$ cat src/rtl/seg7_pkg.sv
`default_nettype none
// ============================================================================
//  Module   : seg7_pkg
//  Purpose  : Shared 7-segment encodings, digit-enable codes and slot index
//             type for the three-digit display scanner.
//  Revision : 1.0  initial release
// ============================================================================
package seg7_pkg;

    // Scan slot index: 0 = units, 1 = tens, 2 = hundreds.
    typedef logic [1:0] slot_t;

    localparam slot_t SLOT_UNITS = 2'd0;
    localparam slot_t SLOT_TENS  = 2'd1;
    localparam slot_t SLOT_HUND  = 2'd2;

    // Segment patterns, bit order {a,b,c,d,e,f,g}, active-high.
    localparam logic [6:0] SEG_0     = 7'b1111110;
    localparam logic [6:0] SEG_1     = 7'b0110000;
    localparam logic [6:0] SEG_2     = 7'b1101101;
    localparam logic [6:0] SEG_3     = 7'b1111001;
    localparam logic [6:0] SEG_4     = 7'b0110011;
    localparam logic [6:0] SEG_5     = 7'b1011011;
    localparam logic [6:0] SEG_6     = 7'b1011111;
    localparam logic [6:0] SEG_7     = 7'b1110000;
    localparam logic [6:0] SEG_8     = 7'b1111111;
    localparam logic [6:0] SEG_9     = 7'b1111011;
    localparam logic [6:0] SEG_BLANK = 7'b0000000;
    localparam logic [6:0] SEG_DASH  = 7'b0000001;

    // One-hot digit enables, active-high.
    localparam logic [2:0] DISP_UNITS = 3'b001;
    localparam logic [2:0] DISP_TENS  = 3'b010;
    localparam logic [2:0] DISP_HUND  = 3'b100;
    localparam logic [2:0] DISP_OFF   = 3'b000;

endpackage : seg7_pkg
`default_nettype wire

$ cat src/rtl/bcd_to_seg7.sv
`default_nettype none
// ============================================================================
//  Module   : bcd_to_seg7
//  Purpose  : Combinational BCD to 7-segment encoder; non-BCD codes (10-15)
//             produce a dash so a corrupted digit is visibly wrong.
//  Revision : 1.0  initial release
// ============================================================================
module bcd_to_seg7
    import seg7_pkg::*;
(
    input  logic [3:0] i_digit,
    output logic [6:0] o_seg
);

    // Table lookup with the dash as the catch-all for invalid codes.
    always_comb begin
        o_seg = SEG_DASH;
        case (i_digit)
            4'd0:    o_seg = SEG_0;
            4'd1:    o_seg = SEG_1;
            4'd2:    o_seg = SEG_2;
            4'd3:    o_seg = SEG_3;
            4'd4:    o_seg = SEG_4;
            4'd5:    o_seg = SEG_5;
            4'd6:    o_seg = SEG_6;
            4'd7:    o_seg = SEG_7;
            4'd8:    o_seg = SEG_8;
            4'd9:    o_seg = SEG_9;
            default: o_seg = SEG_DASH;
        endcase
    end

endmodule : bcd_to_seg7
`default_nettype wire

$ cat src/rtl/seg_scan3.sv
`default_nettype none
// ============================================================================
//  Module   : seg_scan3
//  Purpose  : Three-digit multiplexed 7-segment scanner. Captures a coherent
//             snapshot of the digits once per frame, blanks the start of every
//             digit slot to prevent ghosting, and optionally suppresses
//             leading zeros. All outputs are registered.
//  Revision : 1.0  initial release
// ============================================================================
module seg_scan3
    import seg7_pkg::*;
#(
    parameter int SCAN_DIV  = 33334,  // clocks per digit slot
    parameter int BLANK_CYC = 1000,   // dark clocks at the start of each slot
    parameter int LZ_BLANK  = 1       // 1 = hide leading zeros
)(
    input  logic       clk,
    input  logic       reset,
    input  logic       en,
    input  logic [3:0] digit_units,
    input  logic [3:0] digit_tens,
    input  logic [3:0] digit_hund,
    output logic [6:0] segments,
    output logic [2:0] display,
    output logic       frame_start
);

    localparam int              c_cw       = (SCAN_DIV > 2) ? $clog2(SCAN_DIV) : 1;
    localparam logic [c_cw-1:0] c_cnt_last = c_cw'(SCAN_DIV - 1);
    localparam logic [c_cw-1:0] c_blank    = c_cw'(BLANK_CYC);

    logic [c_cw-1:0] r_cnt;
    slot_t           r_slot;
    logic [3:0]      r_snap_u;
    logic [3:0]      r_snap_t;
    logic [3:0]      r_snap_h;

    logic            w_wrap;
    logic            w_frame;
    slot_t           w_slot_nxt;
    logic [3:0]      w_digit;
    logic [6:0]      w_seg_enc;
    logic            w_suppress;
    logic [2:0]      w_disp_nxt;
    logic [6:0]      w_seg_nxt;

    assign w_wrap  = (r_cnt == c_cnt_last);
    // Frame boundary: the snapshot is taken at the very first clock of slot 0.
    assign w_frame = (r_slot == SLOT_UNITS) && (r_cnt == '0);

    // Slot sequencing: units -> tens -> hundreds -> units at each slot wrap.
    always_comb begin
        w_slot_nxt = r_slot;
        if (w_wrap) begin
            case (r_slot)
                SLOT_UNITS: w_slot_nxt = SLOT_TENS;
                SLOT_TENS:  w_slot_nxt = SLOT_HUND;
                default:    w_slot_nxt = SLOT_UNITS;
            endcase
        end
    end

    // Select the snapshot digit belonging to the current slot.
    always_comb begin
        w_digit = r_snap_u;
        case (r_slot)
            SLOT_TENS: w_digit = r_snap_t;
            SLOT_HUND: w_digit = r_snap_h;
            default:   w_digit = r_snap_u;
        endcase
    end

    bcd_to_seg7 u_enc (
        .i_digit (w_digit),
        .o_seg   (w_seg_enc)
    );

    // Leading-zero suppression; only true zeros count, so invalid codes still
    // show their dash.
    always_comb begin
        w_suppress = 1'b0;
        if (LZ_BLANK != 0) begin
            case (r_slot)
                SLOT_HUND: w_suppress = (r_snap_h == 4'd0);
                SLOT_TENS: w_suppress = (r_snap_h == 4'd0) && (r_snap_t == 4'd0);
                default:   w_suppress = 1'b0;
            endcase
        end
    end

    // Next output values: dark during the blanking guard or when suppressed.
    always_comb begin
        w_disp_nxt = DISP_OFF;
        w_seg_nxt  = SEG_BLANK;
        if ((r_cnt >= c_blank) && !w_suppress) begin
            case (r_slot)
                SLOT_UNITS: begin w_disp_nxt = DISP_UNITS; w_seg_nxt = w_seg_enc; end
                SLOT_TENS:  begin w_disp_nxt = DISP_TENS;  w_seg_nxt = w_seg_enc; end
                SLOT_HUND:  begin w_disp_nxt = DISP_HUND;  w_seg_nxt = w_seg_enc; end
                default:    begin w_disp_nxt = DISP_OFF;   w_seg_nxt = SEG_BLANK; end
            endcase
        end
    end

    // Prescaler, slot state, snapshot and output registers.
    always_ff @(posedge clk) begin
        if (reset) begin
            r_cnt       <= '0;
            r_slot      <= SLOT_UNITS;
            r_snap_u    <= 4'd0;
            r_snap_t    <= 4'd0;
            r_snap_h    <= 4'd0;
            display     <= DISP_OFF;
            segments    <= SEG_BLANK;
            frame_start <= 1'b0;
        end else if (!en) begin
            // Parked: dark and rewound, but the last snapshot is kept.
            r_cnt       <= '0;
            r_slot      <= SLOT_UNITS;
            display     <= DISP_OFF;
            segments    <= SEG_BLANK;
            frame_start <= 1'b0;
        end else begin
            r_cnt       <= w_wrap ? '0 : r_cnt + 1'b1;
            r_slot      <= w_slot_nxt;
            frame_start <= w_frame;
            if (w_frame) begin
                r_snap_u <= digit_units;
                r_snap_t <= digit_tens;
                r_snap_h <= digit_hund;
            end
            display     <= w_disp_nxt;
            segments    <= w_seg_nxt;
        end
    end

endmodule : seg_scan3
`default_nettype wire

$ cat config.mk
export PLATFORM = ihp-sg13g2
export DESIGN_NAME = seg_scan3
export DESIGN_NICKNAME = d
export VERILOG_FILES = /design/src/rtl/seg7_pkg.sv /design/src/rtl/bcd_to_seg7.sv /design/src/rtl/seg_scan3.sv
export SDC_FILE = /design/constraint.sdc
export NUM_CORES = 1
export LEC_CHECK = 0
export BUFFER_PORTS_ARGS = -buffer_cell sg13g2_buf_2
export CAP_MARGIN = 40
export CORE_AREA = 18 18 102 105
export CTS_CLUSTER_DIAMETER = 150
export CTS_CLUSTER_SIZE = 6
export DETAILED_ROUTE_END_ITERATION = 12
export DIE_AREA = 0 0 120 123
export GPL_ROUTABILITY_DRIVEN = 0
export GPL_TIMING_DRIVEN = 0
export PLACE_DENSITY = 0.86
export RECOVER_POWER = 25
export REMOVE_ABC_BUFFERS = 1
export SLEW_MARGIN = 25
export SYNTH_ARGS = -nofsm -noshare
export SYNTH_HDL_FRONTEND = slang
export SYNTH_HIERARCHICAL = 1
export SYNTH_SLANG_ARGS = --single-unit
$ cat constraint.sdc
create_clock -name clk -period 1.8 [get_ports clk]
set_clock_uncertainty 0.1 [all_clocks]
set_input_delay 0.36 -clock clk [delete_from_list [all_inputs] [get_ports clk]]
set_output_delay 0.36 -clock clk [all_outputs]
set_load 0.01 [all_outputs]
# Yosys cells after proc, flatten, opt, wreduce, memory -nomap -nowiden
# Memories as Yosys holds them, arrays and structs flattened. A register that Yosys moved wholly into a read port is not among the register bits.
# Cells that the tools add are included.
totals:
  n_memories: 1
  word_cells: 34
  in_bits: 15
  ff_bits: 34
  romBits: 112
  output_inout_bits: 11
memory_table:
  columns: ["memory", "depth", "width", "read_ports", "rd_ports_with_merged_regs", "wr", "line", "text"]
  rows:
  - ["(no name shown)", 16, 7, 1, 1, 0, "bcd_to_seg7.sv:18", "case (i_digit)"]
op_classes:
  bitwise: 3
  n_reduce_logical: 14
  mux: 4
  add_sub_neg: 1
  n_eq_ne: 3
  order_cmp: 1
op_table:
  columns: ["operator", "n"]
  rows:
  - ["adder 16 x 1 -> 16 bit (second input constant)", 1]
  - ["equality test 16 bit (second input constant)", 1]
  - [">= comparator 16 x 10 -> 1 bit (second input constant)", 1]
  - ["zero test 16 bit", 1]
  - ["case mux 3 bit (3 select lines)", 1]
  - ["OR reduction 3 bit", 3]
  - ["zero test 4 bit", 2]
  - ["case mux 4 bit (2 select lines)", 1]
  - ["case mux 2 bit (2 select lines)", 1]
  - ["OR reduction 4 bit", 1]
  - ["logical AND 1 bit", 3]
  - ["inverter 1 bit", 3]
  - ["equality test 2 x 1 -> 1 bit (second input constant)", 1]
  - ["equality test 2 bit (second input constant)", 1]
  - ["zero test 2 bit", 1]
  - ["case mux 1 bit (2 select lines)", 1]
  - ["AND reduction 2 bit", 1]
  - ["OR reduction 2 bit", 1]
  - ["zero test 1 bit", 1]

# Depth between registers and ports, before layout
depth:
  ltp_word: 7
  depth_mapped: 10

# Modules after synthesis
# The synthesis kept the hierarchy.
modules_own_cells:
  columns: ["mod", "instances", "area_each_um2", "seq_area_each_um2", "cells_each"]
  rows:
  - ["seg_scan3", 1, 3750.3, 2008.5, 214]
  - ["bcd_to_seg7", 1, 195.9, 0.0, 21]

# Worst setup path before layout
# OpenSTA, ideal clock, no wires.
synth_path:
  path_kind: "reg2reg"
  start: "register r_slot[1]"
  end: "register segments[3]"
  t_arrival_ns: 1.200
  path_slack_ns: 0.365
  synth_period_minus_slack_ns: 1.435
  required_time_ns: 1.566
  stages_incl_launch_ff: 11
  path_cell_list: "dfrbpq_1 -> buf_1 -> inv_1 -> nor2_1 -> nand2b_1 -> o21ai_1 -> or2_2 -> nand2_2 -> and3_1 -> inv_1 -> nor3_1"
synth_lines:
  columns: ["element", "line", "text"]
  rows:
  - ["start, declared", "seg_scan3.sv:33", "slot_t r_slot;"]
  - ["start signal, assigned", "seg_scan3.sv:125", "r_slot <= w_slot_nxt;"]
  - ["equality test 2 bit / equality test 2 x 1 -> 1 bit (equally long branches)", "seg_scan3.sv:66", "case (r_slot)"]
  - ["case mux 4 bit (2 select lines) *", "seg_scan3.sv:66", null]
  - ["net w_digit[1]", "seg_scan3.sv:41", "logic [3:0] w_digit;"]
  - ["end, declared", "seg_scan3.sv:23", "output logic [6:0] segments,"]
# The timed path passes the listed nets; every way through them passes the cells marked *.
# A chain may end at the register's enable or synchronous reset.

# Worst setup path in the final report
layout_path:
  start: "register r_cnt[10]"
  end: "register r_snap_t[0]"
layout_between:
  elab_chain_cells: 3
layout_lines:
  columns: ["element", "line", "text"]
  rows:
  - ["start, declared", "seg_scan3.sv:32", "logic [c_cw-1:0] r_cnt;"]
  - ["start signal, assigned", "seg_scan3.sv:124", "r_cnt <= w_wrap ? '0 : r_cnt + 1'b1;"]
  - ["zero test 16 bit", "seg_scan3.sv:49", "assign w_frame = (r_slot == SLOT_UNITS) && (r_cnt == '0);"]
  - ["logical AND 1 bit", "seg_scan3.sv:49", null]
  - ["AND reduction 2 bit (no line)", null, null]
  - ["end signal, assigned", "seg_scan3.sv:129", "r_snap_t <= digit_tens;"]
  - ["end, declared", "seg_scan3.sv:35", "logic [3:0] r_snap_t;"]
# No other way between the ends.

==> Implementation_results.wiki <==
{| class="wikitable"
! Metric !! Value
|-
| Average detailed-routed wire length per instance || between 15 and 20 µm
|-
| Proportion of layout cells with a drive suffix above 1 || 0.0901
|-
| Total Metal4 wirelength after detailed routing || between 200 and 250 µm
|-
| Inserted Clock Buffers || 9
|-
| Critical register-to-register path endpoint || r_snap_t[0]
|-
| Number of diodes added for antenna fixing || 0
|-
| Number of cells in the finished layout apart from fillers || around 320
|-
| Synthesis-to-layout area growth || 16.8%
|-
| Largest net degree at the start of global routing || 9
|-
| Overall die height || ~120 µm
|-
| Clock sinks || roughly 40
|-
| Max-Slew Margin vs Limit || 0.880
|-
| Post-route core utilization || 0.664
|-
| Final instance area || roughly 4600 µm²
|-
| Setup tns final || 0 ns
|-
| Time the final worst path needs with I/O delays and setup || 1.69 ns
|-
| Vias per cell || ~5.3
|-
| Placed Instance Area || 4430 µm²
|-
| Worst setup margin || 0.111 ns
|-
| First-pass iteration count of the detailed router || 4
|-
| Source-to-sink clock delay at the later pin of the worst-skew pair || 0.22 ns
|-
| Net switching fraction of the power || 0.151
|-
| Effective utilization at floorplan || 0.568
|-
| Required time at the endpoint of the critical path || 1.80 ns
|-
| Site Rows || 22
|-
| Number of input and output port buffers inserted || 25
|-
| Sequential Power Share || 0.712
|-
| Number of nets in the final layout || 332
|-
| Register cell area after layout || ~2000 µm²
|-
| First-iteration detailed-routing DRC count || 63
|-
| Width of the chip || 120 µm
|-
| Relative contribution of combinational cells to total power || 0.067
|-
| Routed Wire Length || 5760 µm
|-
| Crit-path max FO || 8
|-
| Length of routed wiring on Metal2 || about 3200 µm
|-
| Share of total power in the clock network || 0.222
|-
| Aggregate global routing overflow || 0
|-
| Post-synthesis cell area || between 3000 and 4000 µm²
|-
| Crit path DAT || 1.69 ns
|-
| Final Hold Vio Count || 0
|-
| Maximum resistive drop on vdd || 2370 µV
|-
| Multi-input combinational cell area || ~1700 µm²
|-
| Hold Startpoint || r_slot[1]
|-
| Via count of the first global-routing pass || about 1,600
|-
| Detail Placement HPWL || approximately 4400 µm
|-
| Unrepaired setup endpoints after global routing || false
|-
| Critical path, cell by cell || nor4_2 > nand3b_1 > nor2_2 > buf_1 > buf_1 > mux2_1
|-
| Clock-pin transition on the worst setup and hold timing paths || ~0.040 ns
|-
| R2R setup slack || ~0.11 ns
|-
| Cell count after placement || approximately 300
|-
| Cell count after synthesis || between 200 and 250
|-
| Area of the die || roughly 15,000 µm²
|-
| Maximum operating frequency || approximately 590 MHz
|-
| Cell mode on critical path || sg13g2_buf_1
|-
| Sequential element share of the synthesized area || 0.509
|-
| CP max stage delay || 0.31 ns
|-
| Hold endpoint || display[0]
|-
| Element type at the critical path end || flip-flop
|-
| Max-cap violations || 0
|-
| Wire length of the first global-routing pass || roughly 9500 µm
|-
| Number of distinct standard cells referenced by the synthesized netlist || 30
|-
| Number of max-fanout violations in the final report || 0
|-
| Switching power || 268 µW
|-
| Hold buffer count at CTS || 0
|-
| Max-slew violations || 0
|-
| Flops & latches, synth || 41
|-
| Total power after layout || 1.78 mW
|-
| Master cell of the clock root buffer || sg13g2_buf_4
|-
| Worst Reg-to-Reg Cells || 6
|-
| Tap cell count || 0
|-
| Final Setup Violations || 0
|-
| Worst r2r src || r_cnt[10]
|-
| CTS tree || done
|-
| Number of buffers between clock root and the deepest sink || 2
|-
| Global-route usage over all layers || 0.0565
|-
| Pint || about 1.5 mW
|-
| I/O pin count || 26
|-
| Leakage power || 164 nW
|-
| Share of the clock period used by the worst path after layout || 0.939
|-
| Average size of a mapped cell || 16.8 µm²
|-
| Remaining routing DRC violations || 0
|-
| Metal3 wirelength from detailed routing || between 2000 and 2500 µm
|-
| Hold Slack || 0.196 ns
|-
| Total number of yosys warnings || 4
|-
| Run status || complete, no violations
|-
| Power Density || roughly 390 nW/µm²
|-
| Worst Hold Path Cells || 1
|-
| Core Region || just under 7000 µm²
|-
| Number of H-tree levels || 3
|-
| Number of antenna violations at the first check in global routing || 0
|-
| Critical path class || reg -> reg
|-
| Library cell contributing the largest single delay on the critical path || sg13g2_nand3b_1
|-
| Post-route ant nets || 0
|-
| Filler cell count in the final layout || 354
|-
| Critical Path Source Type || flip-flop
|-
| Via total after detailed routing || 1,701
|-
| Placement Setup Slack || around 0.12 ns
|-
| Path type of the worst min-delay path || reg -> reg
|-
| Transition at the pin with the smallest max-transition slack || around 0.30 ns
|}
[cell usage after synthesis]
cell / instances / area share
sg13g2_dfrbpq_1: 41 / 0.51
sg13g2_nor2_1: 31 / 0.057
sg13g2_nor2b_1: 26 / 0.060
sg13g2_inv_1: 17 / 0.023
sg13g2_mux2_1: 13 / 0.060
sg13g2_nor3_1: 13 / 0.030
sg13g2_o21ai_1: 13 / 0.030
sg13g2_xnor2_1: 12 / 0.044
sg13g2_nor4_1: 10 / 0.028
sg13g2_nand2_1: 8 / 0.015
sg13g2_buf_1: 7 / 0.013
sg13g2_nand3_1: 6 / 0.014
sg13g2_a21oi_1: 5 / 0.011
sg13g2_a22oi_1: 5 / 0.014
sg13g2_nand4_1: 4 / 0.011
sg13g2_nand2b_1: 3 / 0.0069
sg13g2_xor2_1: 3 / 0.011
sg13g2_and3_1: 2 / 0.0064
sg13g2_buf_4: 2 / 0.0074
sg13g2_buf_8: 2 / 0.012
sg13g2_nand2_2: 2 / 0.0055
sg13g2_or4_1: 2 / 0.0074
sg13g2_a21o_1: 1 / 0.0032
sg13g2_and2_1: 1 / 0.0023
sg13g2_nand3b_1: 1 / 0.0032
sg13g2_nor2_2: 1 / 0.0028
sg13g2_nor4_2: 1 / 0.0055
sg13g2_or2_2: 1 / 0.0028
sg13g2_or3_2: 1 / 0.0037
sg13g2_tiehi: 1 / 0.0018
[cell families after synthesis]
logic type             Yosys count  synth area share
AO/OA/AOI/OAI                   24            0.0583
other                            1           0.00184
flip-flops                      41             0.509
multiplexers                    13            0.0598
buffers and inverters           28            0.0556
XOR/XNOR                        15            0.0552
AND/OR/NAND/NOR                113             0.260
[worst max-delay path by stage]
| stage | to | depth (start not counted) | slack [ns] | from |
|---|---|---|---|---|
| floorplan | r_cnt[10] | 4 | 0.41 | r_cnt[10] |
| global placement | r_cnt[4] | 4 | 0.09 | r_cnt[10] |
| detailed placement | segments[3] | 10 | 0.12 | r_slot[0] |
| CTS | segments[3] | 10 | 0.1 | r_slot[0] |
| global route | r_snap_h[3] | 6 | 0.009 | r_cnt[10] |
| finish | r_snap_t[0] | 6 | 0.11 | r_cnt[10] |
[state kept, by name (all words and copies together) (netlist names)]
signal and count:
segments 7, r_slot 2, display 3, r_snap_t 4, r_cnt 16, frame_start 1
r_snap_u 4, r_snap_h 4
[power by group through the flow]
stage / logic, mW / clock network, mW / registers (mW)
6_report: 0.118 / 0.394 / 1.26
5_1_grt: 0.132 / 0.439 / 1.26
4_1_cts: 0.115 / 0.406 / 1.26
3_5_place_dp: 0.114 / 0 / 1.28
3_3_place_gp: 0.108 / 0 / 1.28
2_1_floorplan: 0.0835 / 0 / 1.28
[per-layer routing]
layer   GRT usage  share of wire  vias up
Metal2      0.148           0.55      704
Metal5          0              0        -
Metal1          -              -      955
Metal4          0          0.038        0
Metal3     0.0841           0.41       42
[layout by cell type, fill, tap and decap left out, drive strengths merged, types with 11 or more instances in the layout]
master	n
buf	51
o21ai	13
nor4	11
xnor2	12
tiehi	41
nor2b	26
nor2	32
nor3	13
inv	24
mux2	13
dfrbpq	41
[critical path, delay by kind of cell (launching register included)]
kind | cells | cell delay [ns]
buffers and inverters | 2 | 0.44
AND/OR/NAND/NOR | 3 | 0.59
flip-flops | 1 | 0.24
multiplexers | 1 | 0.21
[final cells by class]
| type | instances | area share |
|---|---|---|
| repair buffers | 42 | 0.0717 |
| flip-flops and latches | 41 | 0.436 |
| tie cells | 41 | 0.0646 |
| clock buffers | 9 | 0.0283 |
| clock inverters | 7 | 0.00827 |
| inverters | 17 | 0.0201 |
| multi-input cells | 165 | 0.371 |
[timing repair]
action                                  in CTS  in global routing
hold endpoints to repair                     0                  0
resized for setup                            0                  0
setup buffers                                0                  4
endpoints found under the setup margin       0                  3
Note: power is estimated with default switching activity, not from simulation.
